==> config.mk <==
export PLATFORM = ihp-sg13g2
export DESIGN_NAME = flash_seq_ctrl
export DESIGN_NICKNAME = d
export VERILOG_FILES = /design/src/rtl/flash_seq_ctrl.sv
export SDC_FILE = /design/constraint.sdc
export NUM_CORES = 1
export LEC_CHECK = 0
export BUFFER_PORTS_ARGS = -buffer_cell sg13g2_buf_2
export CAP_MARGIN = 20
export CORE_AREA = 25 25 141 144
export CTS_CLUSTER_SIZE = 5
export DETAILED_ROUTE_END_ITERATION = 7
export DIE_AREA = 0 0 166 169
export GPL_ROUTABILITY_DRIVEN = 0
export PLACE_DENSITY_LB_ADDON = 0.3
export SYNTH_ARGS = -nofsm -noshare
export SYNTH_HDL_FRONTEND = slang
export SYNTH_SLANG_ARGS = --single-unit
==> constraint.sdc <==
create_clock -name clock24M -period 3.4 [get_ports clock24M]
set_clock_uncertainty 0.15 [all_clocks]
set_input_delay 0.17 -clock clock24M [delete_from_list [all_inputs] [get_ports clock24M]]
set_output_delay 0.17 -clock clock24M [all_outputs]
set_load 0.02 [all_outputs]
==> src/rtl/flash_seq_ctrl.sv <==
// Sequences SPI-flash read-ID, page read, sector erase and page program (WREN, op, status polls).
// Define FLASH_SEQ_TIMEOUT_EN to bound status polling at POLL_MAX and report err on timeout.
module flash_seq_ctrl #(
  parameter logic [15:0] POLL_MAX    = 16'd50000,
  parameter int          SR_BUSY_BIT = 0
) (
  input  logic        clock24M,
  input  logic        flash_rst,
  input  logic        start,
  input  logic [1:0]  op,
  input  logic [23:0] addr,
  output logic        busy,
  output logic        done,
  output logic        err,
  output logic [15:0] id_out,
  output logic [7:0]  rd_data,
  output logic        rd_valid,
  output logic [3:0]  cmd_type,
  output logic [7:0]  flash_cmd,
  output logic [23:0] flash_addr,
  input  logic        Done_Sig,
  input  logic [7:0]  mydata_o,
  input  logic        myvalid_o,
  output logic [2:0]  seq_state
);

  typedef enum logic [2:0] {
    S_IDLE   = 3'd0,
    S_WREN   = 3'd1,
    S_WREN_W = 3'd2,
    S_OP     = 3'd3,
    S_OP_W   = 3'd4,
    S_POLL   = 3'd5,
    S_POLL_W = 3'd6,
    S_FINISH = 3'd7
  } state_t;

  localparam logic [1:0] OP_RDID = 2'b00;
  localparam logic [1:0] OP_READ = 2'b01;

  localparam logic [2:0] T_WREN = 3'b001;
  localparam logic [2:0] T_RDSR = 3'b011;
  localparam logic [7:0] C_WREN = 8'h06;
  localparam logic [7:0] C_RDSR = 8'h05;

  state_t      r_state;
  logic [1:0]  r_op;
  logic [23:0] r_addr;
  logic        r_busy;
  logic        r_done;
  logic [15:0] r_id;
  logic [1:0]  r_id_cnt;
  logic        r_sr_busy;
  logic [3:0]  r_cmd_type;
  logic [7:0]  r_flash_cmd;
  logic [23:0] r_flash_addr;
  logic        w_rd_valid;
  logic        w_sr_busy;
`ifdef FLASH_SEQ_TIMEOUT_EN
  logic        r_err;
  logic [15:0] r_poll_cnt;
`endif

  // {type, cmd, addr} of the main operation for a given opcode
  function automatic logic [34:0] op_cmd(input logic [1:0] o, input logic [23:0] a);
    case (o)
      2'b00:   op_cmd = {3'b000, 8'h90, 24'h000000};
      2'b01:   op_cmd = {3'b110, 8'h03, a};
      2'b10:   op_cmd = {3'b010, 8'h20, a};
      default: op_cmd = {3'b101, 8'h02, a};
    endcase
  endfunction

  assign w_rd_valid = (r_state == S_OP_W) && (r_op == OP_READ) && myvalid_o;
  // Status byte may arrive in the same cycle as Done_Sig, so look through the capture register.
  assign w_sr_busy  = myvalid_o ? mydata_o[SR_BUSY_BIT] : r_sr_busy;

  always_ff @(posedge clock24M or posedge flash_rst) begin
    if (flash_rst) begin
      r_state      <= S_IDLE;
      r_op         <= 2'b00;
      r_addr       <= 24'h000000;
      r_busy       <= 1'b0;
      r_done       <= 1'b0;
      r_id         <= 16'h0000;
      r_id_cnt     <= 2'd0;
      r_sr_busy    <= 1'b0;
      r_cmd_type   <= 4'h0;
      r_flash_cmd  <= 8'h00;
      r_flash_addr <= 24'h000000;
`ifdef FLASH_SEQ_TIMEOUT_EN
      r_err        <= 1'b0;
      r_poll_cnt   <= 16'h0000;
`endif
    end else begin
      r_done        <= 1'b0;
      r_cmd_type[3] <= 1'b0;
      case (r_state)
        S_IDLE: begin
          if (start) begin
            r_op     <= op;
            r_addr   <= addr;
            r_busy   <= 1'b1;
            r_id_cnt <= 2'd0;
`ifdef FLASH_SEQ_TIMEOUT_EN
            r_err    <= 1'b0;
`endif
            if (op[1]) begin
              r_state <= S_WREN;
              {r_cmd_type, r_flash_cmd, r_flash_addr} <= {1'b1, T_WREN, C_WREN, 24'h000000};
`ifdef FLASH_SEQ_TIMEOUT_EN
              r_poll_cnt <= 16'h0000;
`endif
            end else begin
              r_state <= S_OP;
              {r_cmd_type, r_flash_cmd, r_flash_addr} <= {1'b1, op_cmd(op, addr)};
            end
          end
        end
        S_WREN: r_state <= S_WREN_W;
        S_WREN_W: begin
          if (Done_Sig) begin
            r_state <= S_OP;
            {r_cmd_type, r_flash_cmd, r_flash_addr} <= {1'b1, op_cmd(r_op, r_addr)};
          end
        end
        S_OP: r_state <= S_OP_W;
        S_OP_W: begin
          if (myvalid_o && (r_op == OP_RDID) && (r_id_cnt != 2'd2)) begin
            if (r_id_cnt == 2'd0) r_id[15:8] <= mydata_o;
            else                  r_id[7:0]  <= mydata_o;
            r_id_cnt <= r_id_cnt + 2'd1;
          end
          if (Done_Sig) begin
            if (r_op[1]) begin
              r_state <= S_POLL;
              {r_cmd_type, r_flash_cmd, r_flash_addr} <= {1'b1, T_RDSR, C_RDSR, 24'h000000};
            end else begin
              r_state <= S_FINISH;
              r_done  <= 1'b1;
              r_busy  <= 1'b0;
            end
          end
        end
        S_POLL: begin
          r_state <= S_POLL_W;
`ifdef FLASH_SEQ_TIMEOUT_EN
          r_poll_cnt <= r_poll_cnt + 16'd1;
`endif
        end
        S_POLL_W: begin
          if (myvalid_o) r_sr_busy <= mydata_o[SR_BUSY_BIT];
          if (Done_Sig) begin
            if (!w_sr_busy) begin
              r_state <= S_FINISH;
              r_done  <= 1'b1;
              r_busy  <= 1'b0;
`ifdef FLASH_SEQ_TIMEOUT_EN
            end else if (r_poll_cnt >= POLL_MAX) begin
              r_state <= S_FINISH;
              r_done  <= 1'b1;
              r_busy  <= 1'b0;
              r_err   <= 1'b1;
`endif
            end else begin
              r_state <= S_POLL;
              {r_cmd_type, r_flash_cmd, r_flash_addr} <= {1'b1, T_RDSR, C_RDSR, 24'h000000};
            end
          end
        end
        S_FINISH: r_state <= S_IDLE;
        default: begin
          r_state <= S_IDLE;
          r_busy  <= 1'b0;
        end
      endcase
    end
  end

  assign busy       = r_busy;
  assign done       = r_done;
  assign id_out     = r_id;
  assign rd_valid   = w_rd_valid;
  assign rd_data    = w_rd_valid ? mydata_o : 8'h00;
  assign cmd_type   = r_cmd_type;
  assign flash_cmd  = r_flash_cmd;
  assign flash_addr = r_flash_addr;
  assign seq_state  = r_state;
`ifdef FLASH_SEQ_TIMEOUT_EN
  assign err        = r_err;
`else
  assign err        = 1'b0;
`endif

endmodule

==> key figures, run 1 <==
Drt
  – Total number of vias: 3,262
  – Routed Antenna Nets: 0
  – Drt initial violations: 183
  – DRC viols: 0
  – Drt wl/cell: 26.9 um
  – Vias per inst: 5.83
  – Final wirelength: 15,100 um
  – Pre-Repair DR Iteration Count: 4

Worst setup path
  – Worst R2R Path Depth: 7
  – Max FO, Critical Path: 8
  – Reg2reg end: flash_addr[2]
  – Internal reg-to-reg setup slack: 1.38 ns
  – CP endpoint kind: register
  – Reg2reg start: seq_state[1]
  – Worst Path Required: 3.46 ns
  – Crit Path Class: reg -> reg
  – Critical Path Start Type: register
  – Worst Path Arrival: 2.08 ns

Clock tree
  – Clock Latency Late Sink: 0.33 ns
  – TritonCTS Buffers: 17
  – TritonCTS Sinks: 83
  – CTS Hold Bufs: 36
  – Htree depth: 4
  – CTS clk-pin slew, worst paths: 0.04 ns
  – Clock tree from TritonCTS: built
  – Root buffer cell: buf_4
  – Post-CTS sizing: 0
  – Post-CTS setup repair buffer count: 0
  – Clock Path Buffers: 2

STA
  – Final Hold Vio Count: 0
  – Setup TNS: 0 ns
  – Final Cycle Share: 59.4%
  – Unrepaired setup endpoints after global routing: no
  – Slew margin rel.: 80.9%
  – Hold Slack: 0.0210 ns
  – Peak Freq: 495 MHz
  – Final setup fails: 0
  – Count of pins over their slew limit: 0
  – Pins over their fanout limit: 1
  – Min cycle time layout: 2.02 ns
  – Least-Margin Pin Slew: 0.479 ns

Global routing
  – Total track usage: 7.28%
  – First-pass GRT wire length: 23,400 um
  – Metal3 Usage GRT: 11.2%
  – Grt total ovfl: 0
  – Antenna violations before repair: 0
  – Largest net degree at the start of global routing: 17
  – Vias in the first global route: 3,451
  – Metal4 Use GR: 0.257%
  – Busiest layer in global routing: Metal2
  – Metal2 Track Usage GR: 18.6%

Synth
  – Mean area per synthesized cell: 19.1 um2
  – Sequential share of the synthesized area: 56.5%
  – Synth Register Bits: 83
  – Yosys warns: 1
  – Ys flop type: dfrbpq_1
  – Count of cell types in the netlist: 31
  – Syn Inst Count: 377
  – Synthesized area: 7200 um2

Power
  – Int Power: 2.79 mW
  – P_sw: 1.06 mW
  – Combinational fraction of design power: 30.8%
  – Pwr dens: 420 nW/um2
  – VDD IR max: 5.55 mV
  – Pleak: 342 nW
  – Clk pwr share: 16.1%
  – Switching share of total power: 27.6%
  – Flop pwr share: 53.1%

Placed design
  – DPL Wire Length: 11,600 um
  – Buffers added on ports: 102
  – Placed Area: 8120 um2

Floorplan
  – Tap Cells: 0
  – Die Wd: 166 um
  – DIE HEIGHT: 169 um
  – Initial Util: 53.3%
  – # IOs: 106
  – Site row count: 31
  – Core area: 13,500 um2
  – Die footprint: 28,100 um2

Cells and area
  – Register area: 4070 um2
  – N_diodes: 0
  – Most frequent cells in the layout: buf_2 (102), dfrbpq_1 (83), o21ai_1 (62)
  – Design area: 9170 um2
  – Commonest non-fill, non-tap cell in the layout: buf_2
  – Area of the multi-input gates: 2600 um2
  – # nets final: 588
  – Share of post-route cells with drive strength above 1: 22.5%
  – Final Util: 67.9%
  – Fillers: 614
  – Area Growth Syn to Fin: 27.4%

Flow run
  – Max-Cap Viols: 0

Status
  – Failing checks: fanout limit
  – Status: finished with violations

Worst hold path
  – Hold WC Path Type: in -> async
synth_stat cells, types with 3 or more instances:
master / instances / share of area (%)
dfrbpq_1: 83 / 56
o21ai_1: 62 / 7.8
mux2_1: 48 / 12
inv_1: 34 / 2.6
nand2_1: 30 / 3.0
nand4_1: 24 / 3.6
buf_1: 15 / 1.5
and2_1: 14 / 1.8
buf_2: 9 / 1.1
a22oi_1: 6 / 0.90
nor2_1: 6 / 0.61
nor2b_1: 6 / 0.76
a221oi_1: 4 / 0.81
buf_4: 4 / 0.81
buf_8: 4 / 1.3
nand2b_1: 4 / 0.50
a21oi_1: 3 / 0.38
and4_1: 3 / 0.61
per-stage QoR:
step,cells,worst slack (ns),total power [mW]
2_1_floorplan,379,1.43,2.86
3_3_place_gp,494,1.53,3.18
3_5_place_dp,494,1.43,3.22
4_1_cts,560,1.41,3.88
5_1_grt,560,1.26,4.05
6_report,560,1.38,3.85
sequential cells by signal, indices dropped and copies added (netlist names):
| signal | count |
|---|---|
| busy | 1 |
| r_id_cnt | 2 |
| cmd_type | 4 |
| r_addr | 24 |
| seq_state | 3 |
| flash_addr | 24 |
| id_out | 16 |
| r_op | 2 |
| flash_cmd | 5 |
| r_sr_busy | 1 |
| done | 1 |
cells by family (layout without fill, tap and decap cells):
logic type / count (synthesis) / in the layout / synth area share (%)
compound gates: 77 / 77 / 10.3
flops: 83 / 83 / 56.5
xor+xnor: 2 / 2 / 0.403
other cells: 1 / 3 / 0.101
simple gates: 100 / 100 / 13.3
mux: 48 / 48 / 12.1
buf+inv: 66 / 247 / 7.34
worst max-delay path by stage:
| stage | startpoint | end | slack, ns |
|---|---|---|---|
| global route | seq_state[1] | flash_addr[2] | 1.26 |
| detailed placement | seq_state[1] | flash_addr[2] | 1.43 |
| finish | seq_state[1] | flash_addr[2] | 1.38 |
| floorplan | flash_rst | busy | 1.43 |
| global placement | seq_state[1] | flash_addr[7] | 1.53 |
| CTS | seq_state[1] | flash_addr[2] | 1.41 |
power groups by stage:
stage / logic, mW / registers [mW] / clock network (mW)
final: 1.19 / 2.05 / 0.621
after global routing: 1.30 / 2.08 / 0.672
after CTS: 1.19 / 2.05 / 0.633
after detailed placement: 1.16 / 2.06 / 0
after global placement: 1.13 / 2.05 / 0
after floorplan: 0.704 / 2.16 / 0
final cells by class:
class / count / share of cell area [%]
sequential: 83 / 44.3
multi-input combinational: 227 / 28.3
timing repair buffer: 183 / 20.1
clock buffer: 17 / 4.27
inverter: 34 / 2.02
clock inverter: 13 / 0.772
tie: 3 / 0.237
worst max-delay path: stages, from the launching register on:
cell and delay, ns:
dfrbpq_1 0.22, buf_1 0.16, buf_1 0.16, nor3_2 0.15, nand2_1 0.16, a22oi_1 0.35
buf_1 0.31, mux2_1 0.23
routing by layer:
layer	vias up	part of all wire (%)	wire length, um
Metal5	-	0	0
Metal1	1718	-	-
Metal4	0	2.6	385
Metal2	1477	54	8100
Metal3	67	44	6560
No activity file was read; power rests on OpenSTA's default activity.
==> run 2: changes to the inputs <==
--- a/config.mk
+++ b/config.mk
@@ -5,12 +5,13 @@
 export SDC_FILE = /design/constraint.sdc
 export NUM_CORES = 1
 export LEC_CHECK = 0
+export ABC_AREA = 1
 export BUFFER_PORTS_ARGS = -buffer_cell sg13g2_buf_2
 export CAP_MARGIN = 20
-export CORE_AREA = 25 25 141 144
+export CORE_AREA = 25 25 148 151
 export CTS_CLUSTER_SIZE = 5
 export DETAILED_ROUTE_END_ITERATION = 7
-export DIE_AREA = 0 0 166 169
+export DIE_AREA = 0 0 173 176
 export GPL_ROUTABILITY_DRIVEN = 0
 export PLACE_DENSITY_LB_ADDON = 0.3
 export SYNTH_ARGS = -nofsm -noshare
==> constraint.sdc (replaced) <==
create_clock -name clock24M -period 1.6 [get_ports clock24M]
set_clock_uncertainty 0.15 [all_clocks]
set_input_delay 0.08 -clock clock24M [delete_from_list [all_inputs] [get_ports clock24M]]
set_output_delay 0.08 -clock clock24M [all_outputs]
set_load 0.02 [all_outputs]
==> run 2 against run 1 <==
Sequential share of layout area is 0.57 points lower. Via count is 11% higher. Sequential power is 100% higher. Synthesized cell count is 25% higher. Utilization is 5.1 points lower. Largest cell class unchanged. The run still ends with fanout limit unresolved. Count of clock-buffer cells in the layout stayed put. Die area is 8.5% higher. Global-route usage is 0.33 points lower. Highest routed layer unchanged. Cell area is 1.4% higher.
==> key figures, run 2 <==
Status
  – Status: finished with violations
  – Failing checks: fanout limit

Clock tree
  – Clock Path Buffers: 2 (unchanged)
  – Clock tree from TritonCTS: built
  – Clock Latency Late Sink: 0.33 ns (about the same)
  – CTS clk-pin slew, worst paths: 0.04 ns (about the same)
  – TritonCTS Sinks: 83 (unchanged)
  – TritonCTS Buffers: 17 (unchanged)
  – Htree depth: 4 (unchanged)
  – Root buffer cell: buf_4

Worst setup path
  – Worst Path Required: 1.37 ns (-2.09 ns)
  – Reg2reg end: seq_state[1]
  – Crit Path Class: reg -> out
  – Worst Path Arrival: 1.23 ns (-0.85 ns)
  – Worst R2R Path Depth: 8 (+1)
  – CP endpoint kind: primary output
  – Max FO, Critical Path: 8 (unchanged)
  – Reg2reg start: seq_state[0]
  – Internal reg-to-reg setup slack: 0.14 ns (-1.24 ns)
  – Critical Path Start Type: register

Synth
  – XOR/XNOR Fraction of Synth Area: 0.404% (+0.00080 points)
  – Yosys warns: 1 (unchanged)
  – Most frequent cell after synthesis: nand2_1
  – Mean area per synthesized cell: 15.2 um2 (-20%)
  – Synthesized area: 7180 um2 (-0.20%)
  – Share of the synthesized area in the top cell type: 56.6% (+0.11 points)
  – Simple-gate share of the synthesized area: 25.8% (+13 points)
  – Synth Register Bits: 83 (unchanged)
  – Largest cells by area after synthesis: dfrbpq_1 (57%), nand2_1 (16%), o21ai_1 (9.0%)
  – Mux share of post-synthesis cell area: 0% (-12 points)
  – Ys flop type: dfrbpq_1
  – Commonest cells post-synth: nand2_1 (162), dfrbpq_1 (83), o21ai_1 (71)
  – Cell taking the most area after synthesis: dfrbpq_1
  – Syn Inst Count: 473 (+25%)
  – Sequential share of the synthesized area: 56.6% (+0.11 points)
  – Post-synthesis compound-gate area fraction: 9.52% (-0.73 points)
  – Largest family of logic cells by synthesized area: simple AND/OR/NAND/NOR gates
  – Count of cell types in the netlist: 23 (-26%)

Floorplan
  – Core area: 14,800 um2 (+9.7%)
  – Die Wd: 173 um (+4.2%)
  – # IOs: 106 (unchanged)
  – Die footprint: 30,400 um2 (+8.5%)
  – Site row count: 32 (+3.2%)
  – Initial Util: 48.5% (-4.8 points)
  – DIE HEIGHT: 176 um (+4.1%)
  – Tap Cells: 0 (unchanged)

Global routing
  – Grt total ovfl: 0 (unchanged)
  – Antenna violations before repair: 0 (unchanged)
  – Largest net degree at the start of global routing: 17 (unchanged)
  – First-pass GRT wire length: 24,600 um (+4.9%)
  – Vias in the first global route: 3,800 (+10%)
  – Total track usage: 6.95% (-0.33 points)

Drt
  – Drt wl/cell: 23.5 um (-13%)
  – DRC viols: 0 (unchanged)
  – Routed Antenna Nets: 0 (unchanged)
  – Vias per inst: 5.41 (-7.1%)
  – Total number of vias: 3,608 (+11%)
  – Final wirelength: 15,600 um (+3.9%)
  – Pre-Repair DR Iteration Count: 4 (unchanged)
  – Drt initial violations: 105 (-43%)

STA
  – Final Hold Vio Count: 0 (unchanged)
  – Peak Freq: 683 MHz
  – Pins over their fanout limit: 1 (unchanged)
  – Final Cycle Share: 91.5%
  – Hold Slack: 0.00895 ns (-0.0120 ns)
  – Unrepaired setup endpoints after global routing: no
  – Count of pins over their slew limit: 0 (unchanged)
  – Final setup fails: 0 (unchanged)
  – Min cycle time layout: 1.46 ns
  – Least-Margin Pin Slew: 0.270 ns (-0.209 ns)
  – Setup TNS: 0 ns (unchanged)
  – Slew margin rel.: 89.2% (+8.3 points)

Cells and area
  – Share of post-route cells with drive strength above 1: 20.7% (-1.8 points)
  – # nets final: 695 (+18%)
  – Fillers: 770 (+25%)
  – Area Growth Syn to Fin: 29.5%
  – Commonest non-fill, non-tap cell in the layout: nand2_1
  – N_diodes: 0 (unchanged)
  – Most frequent cells in the layout: nand2_1 (162), buf_2 (104), dfrbpq_1 (81)

Worst hold path
  – Hold WC Path Type: in -> async

Flow run
  – Max-Cap Viols: 0 (unchanged)

Power
  – Pleak: 404 nW (+18%)
  – VDD IR max: 14.5 mV (+160%)
  – Pwr dens: 821 nW/um2 (+95%)

Placed design
  – Buffers added on ports: 102 (unchanged)
  – DPL Wire Length: 12,300 um (+5.5%)
-- run 2: how the worst max path moves through the flow --
stage | from | end | slack, ns
2_1_floorplan | seq_state[1] | rd_data[0] | 0.29
3_3_place_gp | seq_state[0] | r_addr[3] | 0.20
3_5_place_dp | seq_state[2] | flash_addr[12] | 0.17
4_1_cts | seq_state[0] | rd_data[2] | 0.005
5_1_grt | seq_state[2] | seq_state[1] | 0.02
6_report | seq_state[0] | rd_data[2] | 0.14
-- run 2: worst max-delay path: stages, from the launching register on --
cell and delay (ns):
dfrbpq_2 0.24, nor2_2 0.11, nand3_1 0.15, nor2_2 0.10
inv_2 0.09, nor2_1 0.09, buf_2 0.12
-- run 2: repair_timing --
action / 4_1_cts / 5_1_grt
gates cloned: 0 / 0
gates resized for setup: 0 / 6
hold buffers: 38 / 0
pin swaps: 1 / 2
endpoints found under the setup margin: 8 / 9
endpoints found under the hold margin: 78 / 0
setup buffers: 1 / 0
-- run 2: area by class of cell --
cell class                 count  area, um2  share of cell area (%)
sequential                    83       4070                    43.8
multi-input combinational    315       2570                    27.6
timing repair buffer         189       1910                    20.6
clock buffer                  17        392                    4.21
inverter                      47        261                    2.81
clock inverter                13       70.8                   0.761
tie                            3       21.8                   0.234
-- run 2: metrics by stage --
stage / setup WS, ns / power (mW) / cell area [um2] / utilization (%) / std cells
floorplan: 0.292 / 5.51 / 7200 / - / 475
global placement: 0.197 / 6.19 / 8190 / 55.3 / 598
detailed placement: 0.170 / 6.24 / 8190 / 55.3 / 598
CTS: 0.00485 / 7.66 / 9280 / 62.7 / 667
global route: 0.0195 / 8.07 / 9300 / 62.8 / 667
finish: 0.135 / 7.63 / 9300 / 62.8 / 667
-- run 2: cell families after synthesis --
| kind of cell | count (synthesis) |
|---|---|
| buf+inv | 74 |
| simple gates | 238 |
| compound gates | 75 |
| other cells | 1 |
| flops | 83 |
| xor+xnor | 2 |
-- run 2: power breakdown --
group          switching (mW)  internal (mW)  total, mW
combinational            1.38          0.810       2.19
clock                   0.560          0.778       1.34
sequential              0.275           3.84       4.11
-- run 2: routing by layer --
layer | routed length [um] | part of all wire [%] | up-vias | global-route usage (%)
Metal5 | 0 | 0 | - | 0
Metal4 | 204 | 1.3 | 0 | 0.0730
Metal2 | 8480 | 54 | 1620 | 17.0
Metal1 | - | - | 1931 | -
Metal3 | 6960 | 44 | 57 | 11.4
==> run 3: changes to the inputs <==
==> constraint.sdc (replaced) <==
create_clock -name clock24M -period 1.6 [get_ports clock24M]
set_clock_uncertainty 0.15 [all_clocks]
set_input_delay 0.24 -clock clock24M [delete_from_list [all_inputs] [get_ports clock24M]]
set_output_delay 0.24 -clock clock24M [all_outputs]
set_load 0.02 [all_outputs]
==> run 3 against run 2 <==
The flow still finishes with violations (fanout limit). Combinational power is 2% higher. Worst hold slack better by 0.051 ns. Sequential share of layout area is 0.27 points lower. Global-route usage hardly changed. Maximum frequency is 4.2% lower. Critical path depth stayed put. Via count is 1.6% higher. Critical endpoint is now rd_data[4]. Highest routed layer unchanged.
==> key figures, run 3 (synthesis results as in run 2) <==
Status
  – Status: finished with violations
  – Failing checks: fanout limit

Cells and area
  – Commonest non-fill, non-tap cell in the layout: nand2_1
  – Most frequent cells in the layout: nand2_1 (162), buf_2 (106), dfrbpq_1 (80)
  – Share of post-route cells with drive strength above 1: 21.7% (+0.97 points)
  – Non-Filler Instances: 674 (+1.0%)
  – Design area: 9360 um2 (+0.66%)
  – Area Growth Syn to Fin: 30.3%
  – N_diodes: 0 (unchanged)
  – # nets final: 702 (+1.0%)

STA
  – Peak Freq: 654 MHz (-4.2%)
  – Unrepaired setup endpoints after global routing: yes
  – Count of pins over their slew limit: 0 (unchanged)
  – Pins over their fanout limit: 1 (unchanged)
  – Final Cycle Share: 95.6% (+4.0 points)
  – Least-Margin Pin Slew: 0.228 ns (-0.0420 ns)
  – Final setup fails: 0 (unchanged)
  – Hold Slack: 0.0597 ns (+0.0507 ns)
  – Slew margin rel.: 90.9% (+1.7 points)
  – Final Hold Vio Count: 0 (unchanged)
  – Min cycle time layout: 1.53 ns (+0.0648 ns)

Drt
  – Final wirelength: 15,900 um (+1.5%)
  – Routed Antenna Nets: 0 (unchanged)
  – DRC viols: 0 (unchanged)
  – Drt initial violations: 137 (+30%)
  – Vias per inst: 5.44 (+0.50%)
  – Total number of vias: 3,664 (+1.6%)
  – Pre-Repair DR Iteration Count: 4 (unchanged)
  – Drt wl/cell: 23.6 um (+0.49%)

Worst setup path
  – Reg2reg end: id_out[15]
  – Crit Path Class: reg -> out
  – Critical Path Start Type: register
  – Max FO, Critical Path: 8 (unchanged)
  – Internal reg-to-reg setup slack: 0.13 ns (about the same)
  – Worst Path Arrival: 1.14 ns (-0.09 ns)
  – CP endpoint kind: primary output
  – Worst Path Required: 1.21 ns (-0.16 ns)
  – Worst R2R Path Depth: 10 (+2)
  – Reg2reg start: seq_state[1]

Clock tree
  – Clock Latency Late Sink: 0.33 ns (about the same)
  – TritonCTS Sinks: 83 (unchanged)
  – Htree depth: 4 (unchanged)
  – Root buffer cell: buf_4
  – Clock tree from TritonCTS: built
  – TritonCTS Buffers: 17 (unchanged)
  – Clock Path Buffers: 2 (unchanged)
  – CTS clk-pin slew, worst paths: 0.03 ns (about the same)

Global routing
  – Vias in the first global route: 3,747 (-1.4%)
  – Total track usage: 6.96% (+0.0095 points)
  – First-pass GRT wire length: 24,700 um (+0.44%)
  – Antenna violations before repair: 0 (unchanged)
  – Largest net degree at the start of global routing: 17 (unchanged)
  – Grt total ovfl: 0 (unchanged)

Floorplan
  – Site row count: 32 (unchanged)
  – Initial Util: 48.5% (unchanged)
  – Core area: 14,800 um2 (unchanged)
  – Tap Cells: 0 (unchanged)
  – DIE HEIGHT: 176 um (unchanged)
  – Die Wd: 173 um (unchanged)
  – Die footprint: 30,400 um2 (unchanged)
  – # IOs: 106 (unchanged)

Flow run
  – Max-Cap Viols: 0 (unchanged)

Worst hold path
  – Hold path depth: 4
  – Hold WC Path Type: in -> reg
  – Hold_sp: Done_Sig
  – Endpoint, Worst Hold: seq_state[1]

Placed design
  – DPL Wire Length: 12,200 um (-0.25%)
  – Placed Area: 8230 um2 (+0.49%)
  – Placed cells: 601 (+0.50%)
  – Buffers added on ports: 102 (unchanged)

Power
  – Pleak: 399 nW (-1.3%)
  – VDD IR max: 10.7 mV (-26%)
  – Pwr dens: 818 nW/um2 (-0.31%)
[run 3: timing repair]
action / CTS / global route
gates resized for setup: 6 / 8
hold endpoints to repair: 40 / 0
setup endpoints to repair: 8 / 18
cloned: 0 / 0
pin swaps: 1 / 3
hold buffers: 34 / 0
setup buffers: 3 / 6
[run 3: final cells by class]
cell class                      count  area (um2)
Clock buffer                       17         392
Clock inverter                     13        70.8
Fill cell                         787        5450
Inverter                           47         267
Multi-Input combinational cell    315        2580
Sequential cell                    83        4070
Tie cell                            3        21.8
Timing Repair Buffer              196        1960
[run 3: worst max-delay path by stage]
stage                 start  cells past startpoint             to  slack [ns]
6_report       seq_state[1]                      6     rd_data[4]        0.07
3_3_place_gp   seq_state[2]                     10  flash_addr[6]        0.14
5_1_grt        seq_state[0]                      6     rd_data[4]       -0.02
4_1_cts        seq_state[0]                      6     rd_data[6]        0.02
2_1_floorplan  seq_state[1]                      6     rd_data[0]        0.13
3_5_place_dp   seq_state[2]                      8  flash_addr[5]        0.13
[run 3: worst max-delay path, cell delays in order, from the launching register on]
cell	delay (ns)
dfrbpq_2	0.20
nor2_2	0.10
nand3_1	0.13
nor2_2	0.12
inv_4	0.07
nor2_2	0.07
buf_2	0.12
[run 3: through the flow]
| step | setup TNS, ns | total power, mW | utilization [%] | worst slack, ns |
|---|---|---|---|---|
| 6_report | 0 | 7.66 | 63.2 | 0.0704 |
| 5_1_grt | -0.0616 | 8.11 | 63.2 | -0.0214 |
| 2_1_floorplan | 0 | 5.51 | - | 0.132 |
| 3_5_place_dp | 0 | 6.24 | 55.6 | 0.129 |
| 4_1_cts | 0 | 7.66 | 62.7 | 0.0179 |
| 3_3_place_gp | 0 | 6.19 | 55.6 | 0.137 |
[run 3: per-layer routing]
layer   GRT usage, %  up-vias  wire, um
Metal5             0        -         0
Metal3          10.8       56      6860
Metal4             0        0       272
Metal1             -     1944         -
Metal2          17.9     1664      8760
[run 3: power by group]
group	switching, mW	internal [mW]	total [mW]
clock network	0.555	0.777	1.33
logic	1.40	0.828	2.23
registers	0.265	3.84	4.10
